**src/rtl/ntt_layer_ctrl_if.sv**
```systemverilog
// Control/status bundle between the NTT layer sequencer and its user.
// Sequencer is the slave (samples i_*, drives o_*); the driver side is the master.
interface ntt_layer_ctrl_if #(
  parameter int AW = 2,
  parameter int LW = 3
);
  logic              i_start;
  logic              i_intt;
  logic              i_abort;
  logic              o_busy;
  logic              o_done;
  logic              o_rd_en;
  logic [AW-1:0]     o_rd_addr;
  logic [LW-1:0]     o_layer;
  logic [LW+AW-1:0]  o_tw_idx;
  logic              o_wr_en;
  logic [AW-1:0]     o_wr_addr;
  logic              o_intt;
  logic              o_permute;

  modport master (
    output i_start, i_intt, i_abort,
    input  o_busy, o_done, o_rd_en, o_rd_addr, o_layer, o_tw_idx,
           o_wr_en, o_wr_addr, o_intt, o_permute
  );

  modport slave (
    input  i_start, i_intt, i_abort,
    output o_busy, o_done, o_rd_en, o_rd_addr, o_layer, o_tw_idx,
           o_wr_en, o_wr_addr, o_intt, o_permute
  );
endinterface

```
**src/rtl/ntt_layer_ctrl.sv**
```systemverilog
// NTT/INTT layer sequencer: per layer, ROWS read beats then a drain until the last write-back.
// Writes trail reads by exactly BFU_LATENCY cycles; no backpressure, abort/reset flush pending writes.
module ntt_layer_ctrl #(
  parameter int HALF_NUM_BFU = 16,
  parameter int NUM_COEF     = 256,
  parameter int LOG_N        = 8,
  parameter int BFU_LATENCY  = 4
) (
  input  logic                i_clk,
  input  logic                i_rst_n,
  ntt_layer_ctrl_if.slave     bus
);
  localparam int ROWS = NUM_COEF / (4 * HALF_NUM_BFU);
  localparam int AW   = (ROWS > 1) ? $clog2(ROWS) : 1;
  localparam int LW   = $clog2(LOG_N);

  typedef enum logic [1:0] {
    S_IDLE,
    S_READ,
    S_DRAIN,
    S_DONE
  } state_t;

  state_t        state_q, state_d;
  logic [AW-1:0] beat_q, beat_d;
  logic [LW-1:0] layer_q, layer_d;
  logic          intt_q, intt_d;

  logic [BFU_LATENCY-1:0] dl_vld_q;
  logic [BFU_LATENCY-1:0] dl_last_q;
  logic [AW-1:0]          dl_row_q [BFU_LATENCY];

  logic rd_en;
  logic last_layer;
  logic drain_end;

  assign rd_en      = (state_q == S_READ);
  assign last_layer = intt_q ? (layer_q == '0) : (layer_q == LW'(LOG_N - 1));
  // Reads of one layer are issued in row order, so the tail of the delay line
  // showing the final row means the whole layer has been written back.
  assign drain_end  = dl_vld_q[BFU_LATENCY-1] && (dl_row_q[BFU_LATENCY-1] == AW'(ROWS - 1));

  always_comb begin
    state_d = state_q;
    beat_d  = beat_q;
    layer_d = layer_q;
    intt_d  = intt_q;
    case (state_q)
      S_IDLE: begin
        if (bus.i_start) begin
          intt_d  = bus.i_intt;
          layer_d = bus.i_intt ? LW'(LOG_N - 1) : '0;
          beat_d  = '0;
          state_d = S_READ;
        end
      end
      S_READ: begin
        if (beat_q == AW'(ROWS - 1)) begin
          state_d = S_DRAIN;
        end else begin
          beat_d = beat_q + AW'(1);
        end
      end
      S_DRAIN: begin
        if (drain_end) begin
          if (last_layer) begin
            state_d = S_DONE;
          end else begin
            layer_d = intt_q ? (layer_q - LW'(1)) : (layer_q + LW'(1));
            beat_d  = '0;
            state_d = S_READ;
          end
        end
      end
      S_DONE: begin
        state_d = S_IDLE;
      end
      default: begin
        state_d = S_IDLE;
      end
    endcase
    if (bus.i_abort) begin
      state_d = S_IDLE;
      beat_d  = beat_q;
      layer_d = layer_q;
      intt_d  = intt_q;
    end
  end

  always_ff @(posedge i_clk or negedge i_rst_n) begin
    if (!i_rst_n) begin
      state_q <= S_IDLE;
      beat_q  <= '0;
      layer_q <= '0;
      intt_q  <= 1'b0;
    end else begin
      state_q <= state_d;
      beat_q  <= beat_d;
      layer_q <= layer_d;
      intt_q  <= intt_d;
    end
  end

  always_ff @(posedge i_clk or negedge i_rst_n) begin
    if (!i_rst_n) begin
      dl_vld_q  <= '0;
      dl_last_q <= '0;
      for (int i = 0; i < BFU_LATENCY; i++) begin
        dl_row_q[i] <= '0;
      end
    end else if (bus.i_abort) begin
      dl_vld_q  <= '0;
      dl_last_q <= '0;
      for (int i = 0; i < BFU_LATENCY; i++) begin
        dl_row_q[i] <= '0;
      end
    end else begin
      dl_vld_q[0]  <= rd_en;
      dl_last_q[0] <= last_layer;
      dl_row_q[0]  <= beat_q;
      for (int i = 1; i < BFU_LATENCY; i++) begin
        dl_vld_q[i]  <= dl_vld_q[i-1];
        dl_last_q[i] <= dl_last_q[i-1];
        dl_row_q[i]  <= dl_row_q[i-1];
      end
    end
  end

  assign bus.o_busy    = (state_q == S_READ) || (state_q == S_DRAIN);
  assign bus.o_done    = (state_q == S_DONE);
  assign bus.o_rd_en   = rd_en;
  assign bus.o_rd_addr = rd_en ? beat_q : '0;
  assign bus.o_layer   = layer_q;
  assign bus.o_tw_idx  = {layer_q, bus.o_rd_addr};
  assign bus.o_wr_en   = dl_vld_q[BFU_LATENCY-1];
  assign bus.o_wr_addr = dl_row_q[BFU_LATENCY-1];
  assign bus.o_intt    = intt_q;
  assign bus.o_permute = dl_vld_q[BFU_LATENCY-1] & intt_q & dl_last_q[BFU_LATENCY-1];
endmodule

```
**src/flat_wrapper.sv**
```systemverilog
// flat-port wrapper written by rule: the top's interface ports become plain ports
module ntt_layer_ctrl_flat 
#(
  parameter int HALF_NUM_BFU = 16,
  parameter int NUM_COEF     = 256,
  parameter int LOG_N        = 8,
  parameter int BFU_LATENCY  = 4
)
  (i_clk, i_rst_n, bus_i_start, bus_i_intt, bus_i_abort, bus_o_busy, bus_o_done, bus_o_rd_en, bus_o_rd_addr, bus_o_layer, bus_o_tw_idx, bus_o_wr_en, bus_o_wr_addr, bus_o_intt, bus_o_permute);
  ntt_layer_ctrl_if #(.AW(((((256) / (4 * (16))) > 1) ? $clog2(((256) / (4 * (16)))) : 1)), .LW(($clog2((8))))) bus_i ();
  input  logic i_clk;
  input  logic i_rst_n;
  input wire logic [$bits(bus_i.i_start)-1:0] bus_i_start;
  input wire logic [$bits(bus_i.i_intt)-1:0] bus_i_intt;
  input wire logic [$bits(bus_i.i_abort)-1:0] bus_i_abort;
  output wire logic [$bits(bus_i.o_busy)-1:0] bus_o_busy;
  output wire logic [$bits(bus_i.o_done)-1:0] bus_o_done;
  output wire logic [$bits(bus_i.o_rd_en)-1:0] bus_o_rd_en;
  output wire logic [$bits(bus_i.o_rd_addr)-1:0] bus_o_rd_addr;
  output wire logic [$bits(bus_i.o_layer)-1:0] bus_o_layer;
  output wire logic [$bits(bus_i.o_tw_idx)-1:0] bus_o_tw_idx;
  output wire logic [$bits(bus_i.o_wr_en)-1:0] bus_o_wr_en;
  output wire logic [$bits(bus_i.o_wr_addr)-1:0] bus_o_wr_addr;
  output wire logic [$bits(bus_i.o_intt)-1:0] bus_o_intt;
  output wire logic [$bits(bus_i.o_permute)-1:0] bus_o_permute;
  assign bus_i.i_start = bus_i_start;
  assign bus_i.i_intt = bus_i_intt;
  assign bus_i.i_abort = bus_i_abort;
  assign bus_o_busy = bus_i.o_busy;
  assign bus_o_done = bus_i.o_done;
  assign bus_o_rd_en = bus_i.o_rd_en;
  assign bus_o_rd_addr = bus_i.o_rd_addr;
  assign bus_o_layer = bus_i.o_layer;
  assign bus_o_tw_idx = bus_i.o_tw_idx;
  assign bus_o_wr_en = bus_i.o_wr_en;
  assign bus_o_wr_addr = bus_i.o_wr_addr;
  assign bus_o_intt = bus_i.o_intt;
  assign bus_o_permute = bus_i.o_permute;
  ntt_layer_ctrl #(.HALF_NUM_BFU(HALF_NUM_BFU), .NUM_COEF(NUM_COEF), .LOG_N(LOG_N), .BFU_LATENCY(BFU_LATENCY)) u_core (.i_clk(i_clk), .i_rst_n(i_rst_n), .bus(bus_i));
endmodule
```
**config.mk**
```make
export PLATFORM = ihp-sg13g2
export DESIGN_NAME = ntt_layer_ctrl_flat
export DESIGN_NICKNAME = d
export VERILOG_FILES = /design/src/rtl/ntt_layer_ctrl_if.sv /design/src/rtl/ntt_layer_ctrl.sv /design/src/flat_wrapper.sv
export SDC_FILE = /design/constraint.sdc
export NUM_CORES = 1
export LEC_CHECK = 0
export BUFFER_PORTS_ARGS = -buffer_cell sg13g2_buf_2
export CAP_MARGIN = 30
export CORE_UTILIZATION = 29
export DETAILED_ROUTE_END_ITERATION = 8
export GPL_TIMING_DRIVEN = 0
export PLACE_DENSITY = 0.53
export SKIP_LAST_GASP = 1
export SYNTH_ARGS = -nofsm -noshare
export SYNTH_HDL_FRONTEND = slang
export SYNTH_SLANG_ARGS = --single-unit
export TNS_END_PERCENT = 50
```
**constraint.sdc**
```tcl
create_clock -name i_clk -period 1.93 [get_ports i_clk]
set_input_delay 0.193 -clock i_clk [delete_from_list [all_inputs] [get_ports i_clk]]
set_output_delay 0.193 -clock i_clk [all_outputs]
set_load 0.02 [all_outputs]
```
==> results of run 1 <==
-- sequential cells by signal, indices dropped and copies added (netlist names) --
name                  count
u_core.dl_last_q          4
u_core.bus.o_layer        3
u_core.bus.o_wr_addr      2
u_core.dl_row_q           6
u_core.bus.o_intt         1
u_core.dl_vld_q           4
u_core.state_q            2
u_core.beat_q             2
-- area by class of cell --
cell class,instances,area [um2],area share
sequential,24,1180,0.525
inverter,4,21.8,0.00972
timing repair buffer,27,234,0.105
multi-input combinational,66,653,0.292
buffer,9,81.6,0.0365
clock buffer,5,72.6,0.0324
-- final timing paths --
path                                       startpoint                 endpoint  slack (ns)
worst max-delay path            u_core.bus.o_layer[0]    u_core.bus.o_layer[2]        0.72
worst min register to register     u_core.dl_vld_q[1]       u_core.dl_vld_q[2]        0.26
max in group asynchronous                     i_rst_n  u_core.bus.o_wr_addr[1]        1.11
worst max register to register  u_core.bus.o_layer[0]    u_core.bus.o_layer[2]        0.72
min in group asynchronous                     i_rst_n       u_core.dl_vld_q[0]        0.32
worst min-delay path                      bus_i_abort       u_core.dl_vld_q[3]        0.11
-- routing by layer --
metal / wire length (um) / vias up
Metal4: 6 / 0
Metal2: 1590 / 325
Metal1: - / 415
Metal5: 0 / -
Metal3: 1470 / 4
-- worst max-delay path: stages, from the launching register on --
cell and delay [ns]:
dfrbpq_1 0.27, nor2b_2 0.16, a22oi_1 0.15, o21ai_1 0.28
mux2_2 0.24
-- stage by stage --
step,total power (uW),util
after global routing,1520,0.348
after global placement,1240,0.330
final,1440,0.348
after CTS,1450,0.348
after detailed placement,1260,0.336
after floorplan,1130,-
-- power breakdown --
group	switching, uW	internal, uW
Sequential	65.3	808
Combinational	180	188
Clock	99.2	95.5
-- synthesized netlist by cell type, types with 2 or more instances --
library cell | number | area share
nor2_1 | 14 | 0.053
nor2b_2 | 2 | 0.013
dfrbpq_1 | 24 | 0.61
a21oi_1 | 2 | 0.0094
buf_1 | 8 | 0.030
o21ai_1 | 6 | 0.028
a22oi_1 | 2 | 0.011
nand2b_1 | 2 | 0.0094
inv_1 | 4 | 0.011
xnor2_1 | 2 | 0.015
mux2_2 | 3 | 0.031
nand2_1 | 4 | 0.015
nor2b_1 | 14 | 0.066
nor3_1 | 3 | 0.014
and2_1 | 4 | 0.019
-- cell families after synthesis --
kind of cell / after synthesis
AOI/OAI and AO/OA: 12
and+or+nand+nor: 47
DFF: 24
buffers and inverters: 13
xor gates and xnor gates: 3
muxes: 4
==> out/metrics.yaml, run 1 <==
grt_setup_unrepaired: "false"
cts_tree: "built"
synth-xor-area-share: 0.0225
grt_use_metal3: 0.0549
max-cap-violations: 0
outcome: "finished clean"
clkTransAtPathRegs_ns: 0.04
io_pins: 23
htree_levels: 2
viasPerCell: 5.51
ant_nets: 0
setup_ws_ns: 0.723
cts_buffers: 5
antenna_found_initial: 0
syn-cell-area_um2: 1930
area_growth_pct: 15.9
postCtsHoldBufs: 0
grt_max_degree: 9
nets: 142
hold_viol_final: 0
period_minus_slack_ns: 1.21
crit_fanout: 7
crit_type: "reg2reg"
synth_fp_nets: 108
syn_inst: 103
start_kind: "register"
maxSlewViolCount: 0
post_cts_resized: 0
crit_arrival_ns: 1.28
dpl.cell_count: 130
pre_cts_slack_ns: 0.725
synth_comb_area_leader: "simple AND/OR/NAND/NOR gates"
grt_pass1_vias: 798
setup_violations: 0
wire_per_inst_um: 22.8
p_per_area_nw_per_um2: 642
syn_avg_cell_area_um2: 18.8
drt-pass1-iter-count: 3
ff2ff_path_depth: 4
timing.setup.tns_ns: 0
globalplace.congestion: 0.507
clock_tree.root_cell: "buf_4"
min_period_over_period: 0.625
diodes: 0
dieArea_um2: 13600
die_w_um: 117
drv_fanout: 0
synth-simple-area-share: 0.212
tap-cell-count: 0
drt_drc_violations_left: 0
track_usage: 0.0346
placed_area_um2: 2170
synthMuxAreaShare: 0.0404
hold_path_depth: 2
num_vias: 744
final_common_cell: "dfrbpq_1"
cts_setup_buffers: 0
worstHoldPathType: "in2reg"
cts_sinks: 24
final_area_um2: 2240
synth-seq-area-share: 0.608
drive_above_1_share: 0.244
worstMarginPinSlew_ns: 0.278
ir_drop_mv: 2.51
clk_latency_ns: 0.19
fillers: 428
rows: 21
ys_types: 24
finClkSkew_ns: 0.00320
power_leakage_uw: 0.271
final_cell_mix: "dfrbpq_1 (24), buf_2 (21), buf_1 (14), nor2b_1 (14), nor2_1 (14)"
portBuffers: 21
yosys_warnings: 1
synth_ff_type: "dfrbpq_1"
routed_wl_um: 3070
fmax_mhz: 829
drt_iter0_drc: 82
overflow: 0
cp.required_ns: 2.00
worstSetupEndpointType: "register"
ys_ff_latch: 24
gr-usage-metal2: 0.0880
busiest_layer: "Metal2"
die_h_um: 117
start_util: 0.300
synth_compound_area_frac: 0.0629
core_um2: 6440
grt_pass1_wl_um: 5200
layout.cells.non_filler: 135
fin_hold_ws_ns: 0.115
dp_hpwl_um: 2380
grt_use_metal4: 0
slew_headroom: 0.889
clock_path_buffers: 2
No activity file was read; power rests on OpenSTA's default activity.
==> run 2, diff against run 1 <==
==> constraint.sdc (replaced) <==
create_clock -name i_clk -period 1.2 [get_ports i_clk]
set_input_delay 0.12 -clock i_clk [delete_from_list [all_inputs] [get_ports i_clk]]
set_output_delay 0.12 -clock i_clk [all_outputs]
set_load 0.02 [all_outputs]
==> out/metrics.yaml, run 2 (synthesis results as in run 1) <==
outcome: "finished clean"  # unchanged
setup_violations: 0  # unchanged
antenna_found_initial: 0  # unchanged
cts_sinks: 24  # unchanged
clkTransAtPathRegs_ns: 0.05  # was 0.04 ns
ant_nets: 0  # unchanged
final_common_cell: "dfrbpq_1"  # unchanged
cp.required_ns: 1.28  # was 2.00 ns
drt_drc_violations_left: 0  # unchanged
core_um2: 6440  # unchanged
largest_register: "u_core.dl_row_q"  # unchanged
nets: 144  # was 142
drive_above_1_share: 0.263  # was 0.244
dieArea_um2: 13600  # unchanged
fillers: 430  # was 428
pre_cts_slack_ns: -0.00541  # was 0.725 ns
crit_type: "reg2reg"  # unchanged
max-cap-violations: 0  # unchanged
clock_tree.root_cell: "buf_4"  # unchanged
rows: 21  # unchanged
finClkSkew_ns: 0.00419  # was 0.00320 ns
die_w_um: 117  # unchanged
io_pins: 23  # unchanged
viasPerCell: 5.42  # was 5.51
grt_pass1_wl_um: 5230  # was 5200 um
num_vias: 743  # was 744
clock_path_buffers: 2  # unchanged
dp_hpwl_um: 2380  # unchanged
start_util: 0.300  # unchanged
cts_buffers: 5  # unchanged
fmax_mhz: 903  # was 829 MHz
worstMarginPinSlew_ns: 0.234  # was 0.278 ns
ir_drop_mv: 7.52  # was 2.51 mV
slew_headroom: 0.907  # was 0.889
grt_max_degree: 9  # unchanged
drv_fanout: 0  # unchanged
p_per_area_nw_per_um2: 1030  # was 642 nW/um2
grt_use_metal4: 0  # unchanged
routed_wl_um: 3100  # was 3070 um
period_minus_slack_ns: 1.11  # was 1.21 ns
portBuffers: 21  # unchanged
worstSetupEndpointType: "register"  # unchanged
die_h_um: 117  # unchanged
largest_reg_flops: 6  # unchanged
power_uw: 2320  # was 1440 uW
crit_arrival_ns: 1.18  # was 1.28 ns
min_period_over_period: 0.922  # was 0.625
fin_hold_ws_ns: 0.0418  # was 0.115 ns
overflow: 0  # unchanged
start_kind: "register"  # unchanged
maxSlewViolCount: 0  # unchanged
diodes: 0  # unchanged
wire_per_inst_um: 22.7  # was 22.8 um
area_growth_pct: 17.1  # was 15.9%
busiest_layer: "Metal2"  # unchanged
crit_fanout: 6  # was 7
grt_use_metal3: 0.0541  # was 0.0549
globalplace.congestion: 0.507  # unchanged
htree_levels: 2  # unchanged
cts_tree: "built"  # unchanged
rrSetupSlack_ns: 0.09  # was 0.72 ns
drt_iter0_drc: 59  # was 82
clk_latency_ns: 0.19  # about the same
tap-cell-count: 0  # unchanged
drt-pass1-iter-count: 3  # unchanged
top_regs: "u_core.dl_row_q x6, u_core.dl_last_q x4, u_core.dl_vld_q x4"  # unchanged
postCtsHoldBufs: 0  # unchanged
power_leakage_uw: 0.269  # was 0.271 uW
grt_setup_unrepaired: "false"  # unchanged
final_cell_mix: "dfrbpq_1 (23), buf_2 (22), buf_1 (15)"  # was dfrbpq_1 (24), buf_2 (21), buf_1 (14), nor2b_1 (14), nor2_1 (14)
grt_pass1_vias: 798  # unchanged
gr-usage-metal2: 0.0898  # was 0.0880
setup_ws_ns: 0.0931  # was 0.723 ns
track_usage: 0.0348  # was 0.0346
worstHoldPathType: "in2reg"  # unchanged
hold_viol_final: 0  # unchanged
[run 2: cell types whose count changed in the layout (fill, tap and decap cells not counted)]
cell      delta
buf_2        +1
dfrbpq_1     -1
nand2b_1     -1
dfrbpq_2     +1
nand2b_2     +1
buf_1        +1
[run 2: report_power, final]
part	internal (uW)	switching [uW]
Combinational	308	292
Sequential	1300	105
Clock	154	160
Total	1760	557
[run 2: cell type report]
cell class,instances,area [um2],area share
Buffer,9,81.6,0.0361
Clock buffer,5,72.6,0.0321
Inverter,4,21.8,0.00962
Multi-Input combinational cell,66,659,0.291
Sequential cell,24,1180,0.520
Timing Repair Buffer,29,250,0.111
[run 2: worst paths after layout]
check | startpoint | endpoint | cells past startpoint
worst max-delay path | u_core.bus.o_intt | u_core.bus.o_layer[2] | 5
worst min-delay path | bus_i_abort | u_core.dl_vld_q[3] | 2
worst max register to register | u_core.bus.o_intt | u_core.bus.o_layer[2] | 5
worst min register to register | u_core.dl_vld_q[1] | u_core.dl_vld_q[2] | 1
max in group asynchronous | i_rst_n | u_core.bus.o_wr_addr[1] | 4
min in group asynchronous | i_rst_n | u_core.dl_vld_q[0] | 2
[run 2: per-layer routing]
layer   part of all wire  routed length (um)
Metal4                 0                   0
Metal5                 0                   0
Metal3              0.47                1460
Metal2              0.53                1650
[run 2: metrics by stage]
| step | util | instance area (um2) | std cells | setup TNS, ns |
|---|---|---|---|---|
| 2_1_floorplan | - | 1930 | 103 | 0 |
| 3_3_place_gp | 0.330 | 2120 | 124 | 0 |
| 3_5_place_dp | 0.336 | 2170 | 130 | -0.00849 |
| 4_1_cts | 0.350 | 2260 | 137 | 0 |
| 5_1_grt | 0.351 | 2260 | 137 | 0 |
| 6_report | 0.351 | 2260 | 137 | 0 |
[run 2: worst max-delay path, stage by stage, from the launching register on]
cell	delay (ns)
dfrbpq_1	0.26
nor2b_2	0.16
a22oi_1	0.13
o21ai_1	0.14
buf_2	0.13
mux2_2	0.18
[run 2: timing repair]
| item | in CTS | in global routing |
|---|---|---|
| setup buffers | 2 | 0 |
| endpoints found under the setup margin | 3 | 4 |
| resized for setup | 0 | 2 |
| pin swaps | 1 | 0 |
==> run 3, diff against run 2 <==
--- a/config.mk
+++ b/config.mk
@@ -8,8 +8,8 @@
 export BUFFER_PORTS_ARGS = -buffer_cell sg13g2_buf_2
 export CAP_MARGIN = 30
 export CORE_UTILIZATION = 29
+export CTS_CLUSTER_SIZE = 4
 export DETAILED_ROUTE_END_ITERATION = 8
-export GPL_TIMING_DRIVEN = 0
 export PLACE_DENSITY = 0.53
 export SKIP_LAST_GASP = 1
 export SYNTH_ARGS = -nofsm -noshare
==> out/metrics.yaml, run 3 (synthesis results as in run 1) <==
outcome: "finished clean"  # unchanged
cts_sinks: 24  # unchanged
drt-pass1-iter-count: 4  # was 3
hold_viol_final: 0  # unchanged
clock_tree.root_cell: "buf_4"  # unchanged
dp_hpwl_um: 2330  # was 2380 um
max-cap-violations: 0  # unchanged
start_kind: "register"  # unchanged
io_pins: 23  # unchanged
rows: 21  # unchanged
clock_path_buffers: 2  # unchanged
die_w_um: 117  # unchanged
grt_max_degree: 9  # unchanged
num_vias: 734  # was 743
post_cts_resized: 0  # unchanged
tap-cell-count: 0  # unchanged
crit_type: "reg2out"  # was reg2reg
dpl.cell_count: 123  # was 130
nets: 137  # was 144
viasPerCell: 5.65  # was 5.42
globalplace.congestion: 0.520  # was 0.507
wire_per_inst_um: 22.9  # was 22.7 um
fmax_mhz: 936  # was 903 MHz
power_leakage_uw: 0.274  # was 0.269 uW
worstMarginPinSlew_ns: 0.223  # was 0.234 ns
area_growth_pct: 13.3  # was 17.1%
track_usage: 0.0330  # was 0.0348
crit_chain: "nand2b_1 > inv_1 > and2_1 > buf_2"  # was nor2b_2 > a22oi_1 > o21ai_1 > buf_2 > mux2_2
max_stage_delay_ns: 0.26  # about the same
cp.required_ns: 1.08  # was 1.28 ns
core_um2: 6440  # unchanged
portBuffers: 22  # was 21
crit_slowest_cell: "dfrbpq_1"  # unchanged
drt_iter0_drc: 39  # was 59
crit_fanout: 8  # was 6
drive_above_1_share: 0.262  # was 0.263
crit_arrival_ns: 0.95  # was 1.18 ns
largest_reg_flops: 6  # unchanged
fillers: 430  # unchanged
ant_nets: 0  # unchanged
diodes: 0  # unchanged
p_per_area_nw_per_um2: 1050  # was 1030 nW/um2
period_minus_slack_ns: 1.07  # was 1.11 ns
routed_wl_um: 2980  # was 3100 um
grt_pass1_vias: 852  # was 798
cts_tree: "built"  # unchanged
slew_headroom: 0.911  # was 0.907
fin_hold_ws_ns: 0.116  # was 0.0418 ns
fin_util: 0.340  # was 0.351
power_uw: 2300  # was 2320 uW
clk_latency_ns: 0.19  # about the same
dieArea_um2: 13600  # unchanged
antenna_found_initial: 0  # unchanged
start_util: 0.300  # unchanged
clkTransAtPathRegs_ns: 0.04  # was 0.05 ns
ir_drop_mv: 2.71  # was 7.52 mV
layout.cells.non_filler: 130  # was 137
timing.setup.tns_ns: 0  # unchanged
drv_fanout: 0  # unchanged
grt_pass1_wl_um: 5050  # was 5230 um
largest_register: "u_core.dl_row_q"  # unchanged
die_h_um: 117  # unchanged
top_regs: "u_core.dl_row_q x6, u_core.dl_last_q x4, u_core.dl_vld_q x4"  # unchanged
final_cell_mix: "dfrbpq_1 (24), buf_2 (23), nor2b_1 (14), nor2_1 (14), buf_1 (8)"  # was dfrbpq_1 (23), buf_2 (22), buf_1 (15)
worstHoldPathType: "in2reg"  # unchanged
maxSlewViolCount: 0  # unchanged
finClkSkew_ns: 0.00357  # was 0.00419 ns
overflow: 0  # unchanged
cts_buffers: 5  # unchanged
htree_levels: 2  # unchanged
setup_violations: 0  # unchanged
grt_setup_unrepaired: "false"  # unchanged
final_common_cell: "dfrbpq_1"  # unchanged
worstSetupEndpointType: "output port"  # was register
drt_drc_violations_left: 0  # unchanged
min_period_over_period: 0.890  # was 0.922
[run 3: changes by cell type in the layout (fill, tap and decap cells not counted), sizes merged]
cell,delta
buf,-7
[run 3: what timing repair did]
action | in CTS | in global routing
endpoints found under the setup margin | 0 | 3
setup buffers | 0 | 2
hold buffers | 0 | 0
[run 3: layout make-up]
type                            instances  area, um2  area share
Sequential cell                        24       1180       0.537
Multi-Input combinational cell         66        653       0.298
Timing Repair Buffer                   31        267       0.122
Clock buffer                            5       72.6      0.0331
Inverter                                4       21.8     0.00994
[run 3: through the flow]
stage | setup WS [ns] | area (um2)
floorplan | 0.118 | 1930
global placement | 0.151 | 2100
detailed placement | 0.0851 | 2100
CTS | 0.0700 | 2170
global route | 0.0221 | 2190
finish | 0.132 | 2190
[run 3: worst max-delay path: cells and delay by family (launching register included)]
kind                   cells  cell delay, ns
buffers and inverters      2            0.21
DFF                        1            0.26
and+or+nand+nor            2            0.28
[run 3: where the power goes]
group	switching, uW	internal [uW]	total (uW)
sequential	88.7	1300	1390
combinational	305	292	597
clock	157	153	311
total	551	1750	2300
[run 3: routing by layer]
metal | global-route usage | wire [um]
Metal3 | 0.0557 | 1470
Metal4 | 0 | 0
Metal5 | 0 | 0
Metal2 | 0.0793 | 1520
[run 3: path summary, 6_finish.rpt]
| check | endpoint | startpoint | slack [ns] | depth (start not counted) |
|---|---|---|---|---|
| setup / recovery | bus_o_rd_addr[0] | u_core.state_q[0] | 0.13 | 4 |
| min in group asynchronous | u_core.dl_row_q[3] | i_rst_n | 0.34 | 2 |
| max in group asynchronous | u_core.bus.o_layer[2] | i_rst_n | 0.82 | 2 |
| hold reg to reg | u_core.dl_row_q[3] | u_core.dl_row_q[5] | 0.26 | 1 |
| setup reg to reg | u_core.bus.o_layer[1] | u_core.bus.o_layer[1] | 0.16 | 5 |
| hold / removal | u_core.state_q[0] | bus_i_abort | 0.12 | 2 |
